`src/rtl/regfile_dump_tx_pkg.sv`:
```
// Shared definitions for the register-file debug dump path: FSM encoding,
// byte geometry and small sizing helpers.
package regfile_dump_tx_pkg;

  localparam int unsigned BYTE_W         = 8;
  localparam int unsigned DEF_BITS_SIZE  = 32;
  localparam int unsigned BYTES_PER_WORD = DEF_BITS_SIZE / BYTE_W;

  typedef enum logic [1:0] {
    ST_IDLE  = 2'd0,
    ST_LATCH = 2'd1,
    ST_SEND  = 2'd2,
    ST_DONE  = 2'd3
  } state_e;

  function automatic int unsigned bytes_per_word(input int unsigned bits);
    return bits / BYTE_W;
  endfunction

  // Counter width that stays at least one bit for single-byte words.
  function automatic int unsigned cnt_width(input int unsigned n);
    return (n > 1) ? $clog2(n) : 1;
  endfunction

endpackage

```
`src/rtl/regfile_dump_tx_word_serializer.sv`:
```
// Holds one register word and offers it MSB-first, one byte per accepted
// valid/ready handshake; pulses word_done_o as the final byte is taken.
module regfile_dump_tx_word_serializer
  import regfile_dump_tx_pkg::*;
#(
  parameter int unsigned BITS_SIZE = 32
) (
  input  logic                 clk_i,
  input  logic                 rst_ni,
  input  logic                 load_i,
  input  logic [BITS_SIZE-1:0] word_i,
  input  logic                 tx_ready_i,
  output logic [BYTE_W-1:0]    tx_data_o,
  output logic                 tx_valid_o,
  output logic                 word_done_o
);

  localparam int unsigned    NBYTES = bytes_per_word(BITS_SIZE);
  localparam int unsigned    CNT_W  = cnt_width(NBYTES);
  localparam logic [CNT_W-1:0] LAST = CNT_W'(NBYTES - 1);

  logic [BITS_SIZE-1:0] shift_q, shift_d;
  logic [CNT_W-1:0]     cnt_q, cnt_d;
  logic                 valid_q, valid_d;
  logic                 accept;

  assign accept      = valid_q & tx_ready_i;
  assign word_done_o = accept && (cnt_q == LAST);

  always_ff @(posedge clk_i or negedge rst_ni) begin
    if (!rst_ni) begin
      shift_q <= '0;
      cnt_q   <= '0;
      valid_q <= 1'b0;
    end else begin
      shift_q <= shift_d;
      cnt_q   <= cnt_d;
      valid_q <= valid_d;
    end
  end

  // Data and valid only move on load or on an accepted byte, so they hold under backpressure.
  always_comb begin
    shift_d = shift_q;
    cnt_d   = cnt_q;
    valid_d = valid_q;
    if (load_i) begin
      shift_d = word_i;
      cnt_d   = '0;
      valid_d = 1'b1;
    end else if (accept) begin
      shift_d = shift_q << BYTE_W;
      cnt_d   = cnt_q + CNT_W'(1);
      if (cnt_q == LAST) begin
        valid_d = 1'b0;
      end
    end
  end

  assign tx_data_o  = shift_q[BITS_SIZE-1 -: BYTE_W];
  assign tx_valid_o = valid_q;

endmodule

```
`src/rtl/regfile_dump_tx.sv`:
```
// Walks every architectural register through the debug read port and streams
// each value MSB-first as bytes toward the UART transmitter.
module regfile_dump_tx
  import regfile_dump_tx_pkg::*;
#(
  parameter int unsigned BITS_SIZE = 32,
  parameter int unsigned BITS_REGS = 5
) (
  input  logic                 i_clk,
  input  logic                 i_reset,
  input  logic                 i_start,
  output logic [BITS_REGS-1:0] o_dir_debug,
  input  logic [BITS_SIZE-1:0] i_data_debug,
  output logic [BYTE_W-1:0]    o_tx_data,
  output logic                 o_tx_valid,
  input  logic                 i_tx_ready,
  output logic                 o_busy,
  output logic                 o_done
);

  localparam logic [BITS_REGS-1:0] LAST_ADDR = '1;

  state_e               state_q, state_d;
  logic [BITS_REGS-1:0] addr_q, addr_d;
  logic                 load_c;
  logic                 word_done;

  always_ff @(posedge i_clk or negedge i_reset) begin
    if (!i_reset) begin
      state_q <= ST_IDLE;
      addr_q  <= '0;
    end else begin
      state_q <= state_d;
      addr_q  <= addr_d;
    end
  end

  // The address only changes on the edge into LATCH, giving the read a full cycle to settle.
  always_comb begin
    state_d = state_q;
    addr_d  = addr_q;
    case (state_q)
      ST_IDLE: begin
        if (i_start) begin
          state_d = ST_LATCH;
          addr_d  = '0;
        end
      end
      ST_LATCH: state_d = ST_SEND;
      ST_SEND: begin
        if (word_done) begin
          if (addr_q == LAST_ADDR) begin
            state_d = ST_DONE;
          end else begin
            state_d = ST_LATCH;
            addr_d  = addr_q + BITS_REGS'(1);
          end
        end
      end
      ST_DONE: begin
        state_d = ST_IDLE;
        addr_d  = '0;
      end
      default: state_d = ST_IDLE;
    endcase
  end

  always_comb begin
    load_c = (state_q == ST_LATCH);
    o_busy = (state_q != ST_IDLE);
    o_done = (state_q == ST_DONE);
  end

  assign o_dir_debug = addr_q;

  regfile_dump_tx_word_serializer #(
    .BITS_SIZE (BITS_SIZE)
  ) u_ser (
    .clk_i       (i_clk),
    .rst_ni      (i_reset),
    .load_i      (load_c),
    .word_i      (i_data_debug),
    .tx_ready_i  (i_tx_ready),
    .tx_data_o   (o_tx_data),
    .tx_valid_o  (o_tx_valid),
    .word_done_o (word_done)
  );

endmodule

```
`config.mk`:
```
export PLATFORM = asap7
export DESIGN_NAME = regfile_dump_tx
export DESIGN_NICKNAME = d
export VERILOG_FILES = /design/src/rtl/regfile_dump_tx_pkg.sv /design/src/rtl/regfile_dump_tx_word_serializer.sv /design/src/rtl/regfile_dump_tx.sv
export SDC_FILE = /design/constraint.sdc
export NUM_CORES = 1
export LEC_CHECK = 0
export ABC_AREA = 1
export BUFFER_PORTS_ARGS = -buffer_cell BUFx3_ASAP7_75t_R
export CAP_MARGIN = 20
export CORE_ASPECT_RATIO = 2
export CORE_MARGIN = 1
export CORE_UTILIZATION = 36
export CORNER = WC
export CTS_CLUSTER_DIAMETER = 10
export DETAILED_ROUTE_END_ITERATION = 10
export SLEW_MARGIN = 0
export SYNTH_ARGS = -nofsm -noshare
export SYNTH_HDL_FRONTEND = slang
export SYNTH_SLANG_ARGS = --single-unit
```
`constraint.sdc`:
```
# times in ps, capacitances in fF
create_clock -name i_clk -period 470 [get_ports i_clk]
set_input_delay 23.5 -clock i_clk [delete_from_list [all_inputs] [get_ports i_clk]]
set_output_delay 23.5 -clock i_clk [all_outputs]
set_load 2 [all_outputs]
```
Yosys cells after proc, flatten, opt, wreduce, memory -nomap -nowiden
Cells that the tools add are included.
{"block": "totals", "ff_bits": 42, "inputBits": 36, "output_inout_bits": 16, "word_cells": 40}
{"block": "op_classes", "addsub": 2, "n_eq_ne": 8, "n_mux": 15, "bitwise_logic": 1, "n_reduce_logical": 9}
{"op": "two-way mux 32 bit", "count": 2}
{"op": "two-way mux 5 bit", "count": 3}
{"op": "one-hot mux 5 bit (3 select lines)", "count": 1}
{"op": "two-way mux 2 bit", "count": 5}
{"op": "one-hot mux 2 bit (4 select lines)", "count": 1}
{"op": "== test 2 bit, second input constant", "count": 3}
{"op": "nonzero test 2 bit", "count": 3}
{"op": "adder 5 x 1 -> 5 bit, second input constant", "count": 1}
{"op": "== test 5 bit, second input constant", "count": 1}
{"op": "!= test 2 bit, second input constant", "count": 2}
{"op": "AND reduction 2 bit", "count": 2}
{"op": "AND reduction 4 bit", "count": 1}
{"op": "two-way mux 1 bit", "count": 3}
{"op": "nonzero test 3 bit", "count": 1}
{"op": "adder 2 x 1 -> 2 bit, second input constant", "count": 1}
{"op": "== test 2 x 1 -> 1 bit, second input constant", "count": 1}
{"op": "zero test 2 bit", "count": 1}
{"op": "!= test 2 x 1 -> 1 bit, second input constant", "count": 1}
{"op": "bitwise AND 1 bit", "count": 1}
{"op": "logical AND 1 bit", "count": 1}

Logic depth before layout (Yosys ltp)
Gate-level depths: netlist of run 1.
{"block": "depth", "ltp_word": 4, "depth_mapped": 8, "ltp_nobuf": 7}

By module
From an unflattened synthesis of run 1, not the netlist that was laid out.
{"block": "hier_totals", "cells_unflattened": 261, "area_unflattened_um2": 37.864}
{"module": "regfile_dump_tx_word_serializer", "instances": 1, "cells_each": 208, "area_each_um2": 30.676, "seq_area_each_um2": 13.268}
{"module": "regfile_dump_tx", "instances": 1, "cells_each": 53, "area_each_um2": 7.188, "seq_area_each_um2": 2.654}

Worst setup path after synthesis of run 1
OpenSTA, ideal clock, no wires.
{"block": "synth_timing", "path_type": "reg2reg", "from": "register state_q[0]", "to": "register u_ser.shift_q[0]", "setup_ps": 33.3, "arrival_ps": 343.8, "t_required_ps": 436.7, "slack_ps": 92.9, "path_stages_with_launch": 7, "path_buffers": 2, "period_less_slack_ps": 377.1, "cell_sequence": "DFFASRHQNx1 INVx3 NAND2x1 AND2x2 BUFx3 AO32x1 BUFx2"}
{"block": "synth_between", "elab_chain_len": 2, "word_cells_on_any_way": 3, "classes_between": "eq/ne: 1; mux: 1; reduce/logical: 1"}
{"item": "start: declaration", "line": "regfile_dump_tx.sv:23", "text": "state_e state_q, state_d;"}
{"item": "start signal: assignment", "line": "regfile_dump_tx.sv:33", "text": "state_q <= state_d;"}
{"item": "== test 2 x 1 -> 1 bit (*)", "line": "regfile_dump_tx.sv:69", "text": "load_c = (state_q == ST_LATCH);"}
{"item": "two-way mux 32 bit / nonzero test 2 bit (equally long branches)"}
{"item": "end signal: assignment", "line": "regfile_dump_tx_word_serializer.sv:36", "text": "shift_q <= shift_d;"}
{"item": "end: declaration", "line": "regfile_dump_tx_word_serializer.sv:22", "text": "logic [BITS_SIZE-1:0] shift_q, shift_d;"}
Mark *: on every way between the ends. The rest lies on a longest branch, timed or not.
A chain may end at the register's enable or synchronous reset.

Worst setup path in the final report of run 1
{"block": "layout_timing", "from": "register state_q[0]", "to": "register u_ser.shift_q[31]"}
Same word-level chain as after synthesis.

==> out/metrics.yaml, run 1 <==
setup_path:
  reg2reg_slack_ps: 65
  cp.arrival_ps: 460
  crit_buf_inv: 2
  path_max_fanout: 33
  timing.rr.end: "u_ser.shift_q[31]"
  worstReg2RegStart: "state_q[0]"
  worstSetupPathType: "flop to flop"
  start_kind: "flop"
  r2r_cells: 4
  cp-end-kind: "flop"
  cp_slowest_cell: "DFFASRHQNx1"
  cp_top_family: "flip-flops"
  max_stage_delay_ps: 150
  cp.required_ps: 525
  worstPathCellList: "INVx3 -> BUFx2 -> AND3x1 -> AO221x1"
power:
  leakagePower_nw: 386.2
  p_per_area_nw_per_um2: 9105
  fin_total_pwr_mw: 0.3955
  irDropWorstVdd_uv: 2784
timing:
  fin_crit_sh_pct: 86.14
  worst_pin_slew_ps: 171.4
  timing.slew.headroom_pct: 46.45
  fin_setup_tns_ps: 0
  setup_violations: 0
  rsz0062_at_grt: "no"
  fin_skew_ps: 4.533
  finalCriticalPeriod_ps: 404.9
  maxSlewViolCount: 0
  max_freq_mhz: 2470
  hold_viol: 0
die:
  die_height_um: 15.32
  start_util_pct: 36.67
  io_pins: 52
  die_area_um2: 132.7
  rows: 49
  die_w_um: 8.662
  core-area_um2: 87.16
route:
  ant_nets: 0
  post_drt_wl_per_cell_um: 1.429
  drc: 0
  avgViaCountPerCell: 5.530
  postRouteWirelength_um: 626
  firstDrtPassIters: 4
  route.vias.total: 2422
  drt_iter0_drc: 76
cts:
  cts_buffers: 5
  clock_latency_ps: 81
  cts_hold_buf: 44
  cts_setup_buffers: 0
  path_clk_slew_ps: 35
  cts_tree: "done"
  clkSinkCount: 42
  clk_path_buf_depth: 2
  h-tree-depth: 2
  cts_root_buf: "BUFx4"
layout:
  antenna_cells: 0
  fillers: 471
  finalInstanceArea_um2: 43.43
  drive_gt1_share_pct: 36.18
  final_nets: 375
  synthToLayoutAreaGrowth_pct: 35.90
status:
  status: "finished clean"
global_route:
  grt_usage_pct: 6.134
  grt_pass1_vias: 2267
  overflow: 0
  grt_pass1_wl_um: 1040
  grt_start_max_net_pins: 43
placed_design:
  post_dp_cell_area_um2: 39.12
  dp.final_hpwl_um: 445.3
  place.gp.congestion: 0.5190
  io_buffers: 51
synth:
  synth_top_area_cell: "DFFASRHQNx1"
  syn-cell-area_um2: 31.96
  netlist-cell-type-count: 25
  yosys_warnings: 1
  ys_top_cells_by_area: "DFFASRHQNx1 (50%), AO221x1 (11%), AND3x1 (6.6%)"
  ys_seq_area_share_pct: 49.82
  syn-instance-count: 220
  synth_ff_type: "DFFASRHQNx1"
  ys_async_sr_fraction_pct: 100.0
  synth.top_cell.area_share_pct: 49.82
  synth.avg_cell_area_um2: 0.1453
  yosys_register_bits: 42
hold_path:
  hold_class: "input port to asynchronous set/reset pin"
job:
  drv_cap: 0
synth_stat cells, types with 2 or more instances:
| cell type | instances |
|---|---|
| BUFx2 | 26 |
| AND3x1 | 24 |
| NOR2x2 | 2 |
| OAI21x1 | 14 |
| AO221x1 | 24 |
| AND2x2 | 2 |
| NOR2x1 | 11 |
| INVx2 | 2 |
| INVx3 | 2 |
| AO21x1 | 3 |
| OR3x1 | 2 |
| AO32x1 | 8 |
| NAND2x2 | 4 |
| INVx4 | 2 |
| DFFASRHQNx1 | 42 |
| NAND2x1 | 3 |
| INVx1 | 41 |
registers in the layout, summed over array words and instances, names as in the netlist:
signal and cells:
state_q 2, u_ser.tx_valid_o 1, u_ser.cnt_q 2, o_dir_debug 5
u_ser.shift_q 32
worst register-to-register path, stage delays in order (launching register included):
cell and delay, ps:
DFFASRHQNx1 150, INVx3 26, BUFx2 98, AND3x1 72
AO221x1 33
stage by stage:
| stage | cells | hold WS (ps) | worst slack, ps | utilization (%) |
|---|---|---|---|---|
| 2_1_floorplan | 261 | -4.748 | 92.94 | - |
| 3_3_place_gp | 386 | 64.28 | 77.28 | 44.88 |
| 3_5_place_dp | 386 | 64.85 | 69.71 | 44.88 |
| 4_1_cts | 438 | 8.721 | 66.13 | 49.83 |
| 5_1_grt | 438 | 7.062 | 54.60 | 49.83 |
| 6_report | 438 | 6.003 | 65.14 | 49.83 |
worst max-delay path by stage:
| stage | start | to | slack [ps] | cells past startpoint |
|---|---|---|---|---|
| 2_1_floorplan | state_q[0] | u_ser.shift_q[0] | 93 | 6 |
| 4_1_cts | state_q[1] | o_done | 66 | 3 |
| 3_5_place_dp | state_q[0] | u_ser.shift_q[8] | 70 | 4 |
| 3_3_place_gp | state_q[0] | u_ser.shift_q[14] | 77 | 4 |
| 6_report | state_q[0] | u_ser.shift_q[31] | 65 | 4 |
| 5_1_grt | state_q[0] | u_ser.shift_q[31] | 55 | 4 |
report_power, final:
part           internal [mW]  leakage, nW  switching (mW)
registers              0.128         91.8          0.0173
clock network         0.0318         18.2          0.0260
logic                 0.0836          276           0.108
final cells by class:
| type | count | area [um^2] | share of cell area [%] |
|---|---|---|---|
| Clock buffer | 8 | 1.035 | 2.383 |
| Multi-Input combinational cell | 102 | 11.52 | 26.52 |
| Tie cell | 42 | 1.837 | 4.230 |
| Inverter | 47 | 2.231 | 5.136 |
| Timing Repair Buffer | 99 | 8.034 | 18.50 |
| Sequential cell | 42 | 15.92 | 36.66 |
| Tap cell | 98 | 2.858 | 6.579 |
layer usage:
| layer | vias to the layer above | track usage [%] | routed length (um) |
|---|---|---|---|
| M1 | 923 | - | - |
| M2 | 1341 | 12.87 | 233 |
| M3 | 135 | 12.41 | 320 |
| M4 | 23 | 2.273 | 50 |
| M5 | 0 | 2.441 | 21 |
| M6 | 0 | 0 | 0 |
| M7 | - | 0 | 0 |
placed cells by master, fill, tap and decap left out:
| cell | synthesis | final |
|---|---|---|
| BUFx3 | 1 | 51 |
| BUFx2 | 26 | 47 |
| DFFASRHQNx1 | 42 | 42 |
| TIEHIx1 | 1 | 42 |
| INVx1 | 41 | 41 |
| AND3x1 | 24 | 24 |
| AO221x1 | 24 | 24 |
| OAI21x1 | 14 | 14 |
| NOR2x1 | 11 | 11 |
| AO32x1 | 8 | 8 |
| BUFx4 | 0 | 5 |
| NAND2x2 | 4 | 4 |
| NAND2x1 | 3 | 3 |
| AO21x1 | 3 | 3 |
| BUFx8 | 0 | 3 |
| INVx4 | 2 | 2 |
| INVx2 | 2 | 2 |
| INVx3 | 2 | 2 |
| AND2x2 | 2 | 2 |
| NOR2x2 | 2 | 2 |
| OR3x1 | 2 | 2 |
| OR2x2 | 1 | 1 |
| AOI21x1 | 1 | 1 |
| NAND3x1 | 1 | 1 |
| OA21x2 | 1 | 1 |
| AOI211x1 | 1 | 1 |
| BUFx6f | 0 | 1 |
logic make-up after synthesis:
group                  synth area share (%)
AOI/OAI and AO/OA                     21.03
DFF                                   49.82
and+or+nand+nor                       15.01
other                                0.1369
buffers and inverters                 14.01
No activity file was read; power rests on OpenSTA's default activity.
==> run 2: changes to the inputs <==
--- a/config.mk
+++ b/config.mk
@@ -14,6 +14,7 @@
 export CORNER = WC
 export CTS_CLUSTER_DIAMETER = 10
 export DETAILED_ROUTE_END_ITERATION = 10
+export PLACE_DENSITY_LB_ADDON = 0.1
 export SLEW_MARGIN = 0
 export SYNTH_ARGS = -nofsm -noshare
 export SYNTH_HDL_FRONTEND = slang
==> run 2 against run 1 <==
Combinational power barely moved. Critical path type is now flop to output port. Largest cell class unchanged. Utilization stayed put. Non-clock buffer count increased by 1. Highest routed layer unchanged.
==> out/metrics.yaml, run 2 (synthesis results as in run 1) <==
route:
  avgViaCountPerCell: 5.276  # was 5.530
  route.vias.total: 2316  # was 2422
  wl_m4_um: 49  # was 50 um
  wl_m2_um: 232  # was 233 um
  firstDrtPassIters: 4  # unchanged
  drc: 0  # unchanged
  ant_nets: 0  # unchanged
  wl_m3_um: 305  # was 320 um
  postRouteWirelength_um: 615  # was 626 um
  drt_iter0_drc: 81  # was 76
  post_drt_wl_per_cell_um: 1.401  # was 1.429 um
timing:
  maxSlewViolCount: 0  # unchanged
  timing.slew.headroom_pct: 32.41  # was 46.45%
  finalCriticalPeriod_ps: 414.0  # was 404.9 ps
  max_freq_mhz: 2416  # was 2470 MHz
  fin_ws_ps: 56.03  # was 65.14 ps
  rsz0062_at_grt: "no"  # unchanged
  worst_pin_slew_ps: 216.3  # was 171.4 ps
  hold_viol: 0  # unchanged
  fin_skew_ps: 4.768  # was 4.533 ps
  setup_violations: 0  # unchanged
  fin_crit_sh_pct: 88.08  # was 86.14%
  fin_setup_tns_ps: 0  # unchanged
placed_design:
  place.gp.congestion: 0.4820  # was 0.5190
  dp.final_hpwl_um: 418.9  # was 445.3 um
  place_worst_setup_slack_ps: 69.54  # was 69.71 ps
  io_buffers: 51  # unchanged
setup_path:
  crit_buf_inv: 2  # unchanged
  cp.required_ps: 447  # was 525 ps
  cp_top_family: "flip-flops"  # unchanged
  r2r_cells: 4  # unchanged
  worst-path-stages: 3  # was 4
  worstPathCellList: "BUFx2 -> NOR2x1 -> BUFx3"  # was INVx3 -> BUFx2 -> AND3x1 -> AO221x1
  path_max_fanout: 22  # was 33
  cp-startpoint: "state_q[1]"  # was state_q[0]
  cp-endpoint: "o_done"  # was u_ser.shift_q[31]
  timing.rr.end: "u_ser.shift_q[12]"  # was u_ser.shift_q[31]
  cp-end-kind: "output port"  # was flop
  worstReg2RegStart: "state_q[0]"  # unchanged
  cp_slowest_cell: "DFFASRHQNx1"  # unchanged
  max_stage_delay_ps: 134  # was 150 ps
  start_kind: "flop"  # unchanged
  reg2reg_slack_ps: 66  # was 65 ps
  cp.arrival_ps: 390  # was 460 ps
  worstSetupPathType: "flop to output port"  # was flop to flop
cts:
  cts_root_buf: "BUFx4"  # unchanged
  path_clk_slew_ps: 35  # about the same
  cts_hold_buf: 45  # was 44
  clk_path_buf_depth: 2  # unchanged
  clkSinkCount: 42  # unchanged
  cts_buffers: 5  # unchanged
  clock_latency_ps: 81  # about the same
  cts_tree: "done"  # unchanged
  cts_resized: 0
  h-tree-depth: 2  # unchanged
  cts_setup_buffers: 0  # unchanged
die:
  io_pins: 52  # unchanged
  die_height_um: 15.32  # unchanged
  rows: 49  # unchanged
  core-area_um2: 87.16  # unchanged
  die_area_um2: 132.7  # unchanged
  die_w_um: 8.662  # unchanged
  start_util_pct: 36.67  # unchanged
global_route:
  grt_start_max_net_pins: 34  # was 43
  grt_usage_pct: 6.079  # was 6.134%
  grt_pass1_vias: 2356  # was 2267
  grt_pass1_wl_um: 1022  # was 1040 um
  overflow: 0  # unchanged
layout:
  register_area_um2: 15.92  # unchanged
  multi_input_area_um2: 11.52  # unchanged
  final_nets: 376  # was 375
  drive_gt1_share_pct: 36.36  # was 36.18%
  fillers: 493  # was 471
  most-common-layout-cells: "BUFx3 (51), BUFx2 (49), DFFASRHQNx1 (42), TIEHIx1 (42), INVx1 (41)"  # was BUFx3 (51), BUFx2 (47), DFFASRHQNx1 (42), TIEHIx1 (42), INVx1 (41)
  layout_commonest_cell: "BUFx3"  # unchanged
  antenna_cells: 0  # unchanged
  synthToLayoutAreaGrowth_pct: 35.90  # unchanged
  largest_register_ffs: 32  # unchanged
  top_register: "u_ser.shift_q"  # unchanged
job:
  drv_cap: 0  # unchanged
power:
  irDropWorstVdd_uv: 2519  # was 2784 uV
  leakagePower_nw: 385.2  # was 386.2 nW
  p_per_area_nw_per_um2: 9046  # was 9105 nW/um^2
status:
  status: "finished clean"  # unchanged
hold_path:
  hold_class: "input port to asynchronous set/reset pin"  # unchanged
[run 2: metrics by stage]
step	area, um^2	total power [mW]	instances	hold WS, ps	utilization [%]
final	43.43	0.3929	439	3.843	49.83
after global routing	43.43	0.4114	439	1.529	49.83
after CTS	43.43	0.3970	439	3.151	49.83
after detailed placement	39.12	0.3351	386	64.51	44.88
after global placement	39.12	0.3330	386	64.57	44.88
after floorplan	33.75	0.3176	261	-4.748	-
[run 2: final cells by class]
type	instances	area share [%]
Clock buffer	8	2.383
Inverter	47	5.136
Multi-Input combinational cell	102	26.52
Sequential cell	42	36.66
Tap cell	98	6.579
Tie cell	42	4.230
Timing Repair Buffer	100	18.50
[run 2: per-layer routing]
metal	GRT usage, %	vias up	share of wire [%]
M6	0	0	0
M2	12.36	1254	38
M5	2.569	0	4.6
M3	12.41	110	50
M4	2.396	27	8.0
M7	0	-	0
M1	-	925	-
[run 2: worst min-delay path by stage]
stage                     cells past startpoint       startpoint                end  slack, ps
final                                         4          i_reset   u_ser.shift_q[8]          4
after global routing                          4          i_reset  u_ser.shift_q[11]          2
after CTS                                     4          i_reset   u_ser.shift_q[8]          3
after detailed placement                      2  i_data_debug[2]   u_ser.shift_q[2]         65
after global placement                        2  i_data_debug[6]   u_ser.shift_q[6]         65
after floorplan                               0          i_reset     o_dir_debug[0]         -5
[run 2: power breakdown]
group	switching [mW]	internal [mW]	leakage, nW
combinational	0.106	0.0835	275
sequential	0.0173	0.128	91.8
clock	0.0254	0.0318	18.2
[run 2: worst register-to-register path: stages, from the launching register on]
cell,delay [ps]
DFFASRHQNx1,150
INVx3,25
BUFx2,102
AND3x1,70
AO221x1,31
==> run 3: changes to the inputs <==
==> constraint.sdc (replaced) <==
# times in ps, capacitances in fF
create_clock -name i_clk -period 365 [get_ports i_clk]
set_input_delay 18.25 -clock i_clk [delete_from_list [all_inputs] [get_ports i_clk]]
set_output_delay 18.25 -clock i_clk [all_outputs]
set_load 2 [all_outputs]
==> run 3 against run 2 <==
Combinational power is 42% higher. Sequential share of layout area is 0.63 points lower. Register-to-register slack worse by 51 ps. Worst hold slack worse by 4.6 ps. Worst setup slack worse by 41 ps. Non-clock buffer count is 8 higher. The flow now finishes with violations (negative hold slack). Sequential cell count stayed put. Wire length is 3.3% higher. Critical endpoint is now u_ser.shift_q[15]. Critical path type is now flop to flop. Largest power group unchanged. Critical path depth is 3 higher.
==> out/metrics.yaml, run 3 (synthesis results as in run 1) <==
setup_path:
  max_stage_delay_ps: 98  # was 134 ps
  crit_buf_inv: 3  # was 2
  worstReg2RegStart: "state_q[1]"  # was state_q[0]
  worstSetupPathType: "flop to flop"  # was flop to output port
  cpMostUsedCell: "BUFx3"
  path_max_fanout: 25  # was 22
  r2r_cells: 6  # was 4
  cp.arrival_ps: 405  # was 390 ps
  cp_top_family: "buffers and inverters"  # was flip-flops
  worstPathCellList: "BUFx3 -> INVx4 -> NOR2x2 -> NOR2x1 -> BUFx3 -> AO221x1"  # was BUFx2 -> NOR2x1 -> BUFx3
  cp_slowest_cell: "DFFASRHQNx1"  # unchanged
  reg2reg_slack_ps: 15  # was 66 ps
  worst-path-stages: 6  # was 3
  start_kind: "flop"  # unchanged
  cp-startpoint: "state_q[1]"  # unchanged
  cp-end-kind: "flop"  # was output port
  cp.required_ps: 419  # was 447 ps
  timing.rr.end: "u_ser.shift_q[15]"  # was u_ser.shift_q[12]
  cp-endpoint: "u_ser.shift_q[15]"  # was o_done
cts:
  h-tree-depth: 2  # unchanged
  cts_tree: "done"  # unchanged
  clock_latency_ps: 81  # about the same
  clk_path_buf_depth: 2  # unchanged
  cts_buffers: 5  # unchanged
  path_clk_slew_ps: 37  # was 35 ps
  clkSinkCount: 42  # unchanged
  cts_root_buf: "BUFx4"  # unchanged
route:
  drt_iter0_drc: 45  # was 81
  post_drt_wl_per_cell_um: 1.421  # was 1.401 um
  postRouteWirelength_um: 635  # was 615 um
  drc: 0  # unchanged
  wl_m2_um: 231  # was 232 um
  wl_m4_um: 57  # was 49 um
  firstDrtPassIters: 4  # unchanged
  wl_m3_um: 322  # was 305 um
  ant_nets: 0  # unchanged
  avgViaCountPerCell: 5.423  # was 5.276
  route.vias.total: 2424  # was 2316
global_route:
  use_m3_pct: 13.09  # was 12.41%
  grt_usage_pct: 6.212  # was 6.079%
  grt_pass1_wl_um: 1049  # was 1022 um
  grt_start_max_net_pins: 43  # was 34
  grt_use_m2_pct: 12.44  # was 12.36%
  grt.m4_usage_pct: 2.273  # was 2.396%
  grt_pass1_vias: 2372  # was 2356
  overflow: 0  # unchanged
  top_usage_layer: "M3"  # unchanged
power:
  seq_power_share_pct: 34.8  # was 37.1%
  p_clk_share_pct: 13.0  # was 14.5%
  leakagePower_nw: 397.9  # was 385.2 nW
  p_per_area_nw_per_um2: 11720  # was 9046 nW/um^2
  internal_power_mw: 0.3169  # was 0.2436 mW
  switchingPower_mw: 0.2005  # was 0.1489 mW
  irDropWorstVdd_uv: 2973  # was 2519 uV
  comb_power_share_pct: 52.2  # was 48.4%
  switching_share_pct: 38.72  # was 37.90%
layout:
  top_register: "u_ser.shift_q"  # unchanged
  most-common-layout-cells: "BUFx3 (55), BUFx2 (52), DFFASRHQNx1 (42), TIEHIx1 (42), INVx1 (41)"  # was BUFx3 (51), BUFx2 (49), DFFASRHQNx1 (42), TIEHIx1 (42), INVx1 (41)
  fillers: 494  # was 493
  layout_commonest_cell: "BUFx3"  # unchanged
  drive_gt1_share_pct: 38.11  # was 36.36%
  antenna_cells: 0  # unchanged
  synthToLayoutAreaGrowth_pct: 38.28  # was 35.90%
  finalInstanceArea_um2: 44.19  # was 43.43 um^2
  largest_register_ffs: 32  # unchanged
  final_nets: 384  # was 376
status:
  violations: "negative hold slack"
  status: "finished, violations left"  # was finished clean
timing:
  rsz0062_at_grt: "no"  # unchanged
  hold_viol: 1  # was 0
  fin_setup_tns_ps: 0  # unchanged
  setup_violations: 0  # unchanged
  maxSlewViolCount: 0  # unchanged
  fin_skew_ps: 4.304  # was 4.768 ps
  worst_pin_slew_ps: 111.7  # was 216.3 ps
  finalCriticalPeriod_ps: 350.2
  max_freq_mhz: 2856
  fin_crit_sh_pct: 95.94
  holdWs_ps: -0.7628  # was 3.843 ps
  timing.slew.headroom_pct: 65.11  # was 32.41%
job:
  drv_cap: 0  # unchanged
hold_path:
  hold_class: "input port to asynchronous set/reset pin"  # unchanged
die:
  die_w_um: 8.662  # unchanged
  rows: 49  # unchanged
  core-area_um2: 87.16  # unchanged
  start_util_pct: 36.67  # unchanged
  die_height_um: 15.32  # unchanged
  io_pins: 52  # unchanged
  die_area_um2: 132.7  # unchanged
placed_design:
  post_dp_cell_area_um2: 39.63  # was 39.12 um^2
  io_buffers: 51  # unchanged
  dp.final_hpwl_um: 437.7  # was 418.9 um
  place.gp.congestion: 0.4859  # was 0.4820
-- run 3: cell type report --
cell class | instances | area [um^2] | share of cell area (%)
repair buffers | 108 | 8.821 | 19.96
multi-input cells | 102 | 11.63 | 26.33
clock buffers | 7 | 0.7873 | 1.782
inverters | 47 | 2.231 | 5.048
well taps | 98 | 2.858 | 6.467
tie cells | 42 | 1.837 | 4.157
flip-flops and latches | 42 | 15.92 | 36.03
clock inverters | 1 | 0.1021 | 0.2309
-- run 3: repair_timing --
item	CTS	global route
endpoints found under the hold margin	76	0
setup endpoints to repair	30	0
setup buffers	4	0
hold buffers	45	0
-- run 3: worst min-delay path by stage --
stage | startpoint | to | slack, ps | cells past startpoint
6_report | i_reset | o_dir_debug[3] | -0.8 | 4
5_1_grt | i_reset | u_ser.shift_q[1] | 1 | 4
4_1_cts | i_reset | o_dir_debug[3] | 2 | 4
3_5_place_dp | i_data_debug[4] | u_ser.shift_q[4] | 59 | 2
3_3_place_gp | i_data_debug[0] | u_ser.shift_q[0] | 59 | 2
2_1_floorplan | i_reset | o_dir_debug[0] | -10 | 0
-- run 3: tightest hold or removal path, stage by stage --
cell and delay, ps:
BUFx2 19, BUFx2 23, BUFx3 23, BUFx6f 48
-- run 3: power by group through the flow --
stage / logic, mW / registers (mW) / clock network, mW
global route: 0.286 / 0.183 / 0.0722
CTS: 0.271 / 0.180 / 0.0692
floorplan: 0.226 / 0.187 / 0
finish: 0.270 / 0.180 / 0.0672
detailed placement: 0.252 / 0.190 / 0
global placement: 0.250 / 0.190 / 0
-- run 3: routing by layer --
metal	vias to the layer above	part of all wire, %
M2	1305	36
M5	0	3.6
M1	941	-
M3	145	51
M4	33	9.0
M7	-	0
M6	0	0
-- run 3: stage by stage --
stage          cells  power [mW]  worst slack (ps)  util, %
2_1_floorplan    261      0.4129            -10.94        -
3_3_place_gp     390      0.4396            -1.322    45.47
3_5_place_dp     390      0.4422            -8.038    45.47
4_1_cts          447      0.5211             18.03    50.70
5_1_grt          447      0.5408             6.314    50.70
6_report         447      0.5179             14.81    50.70
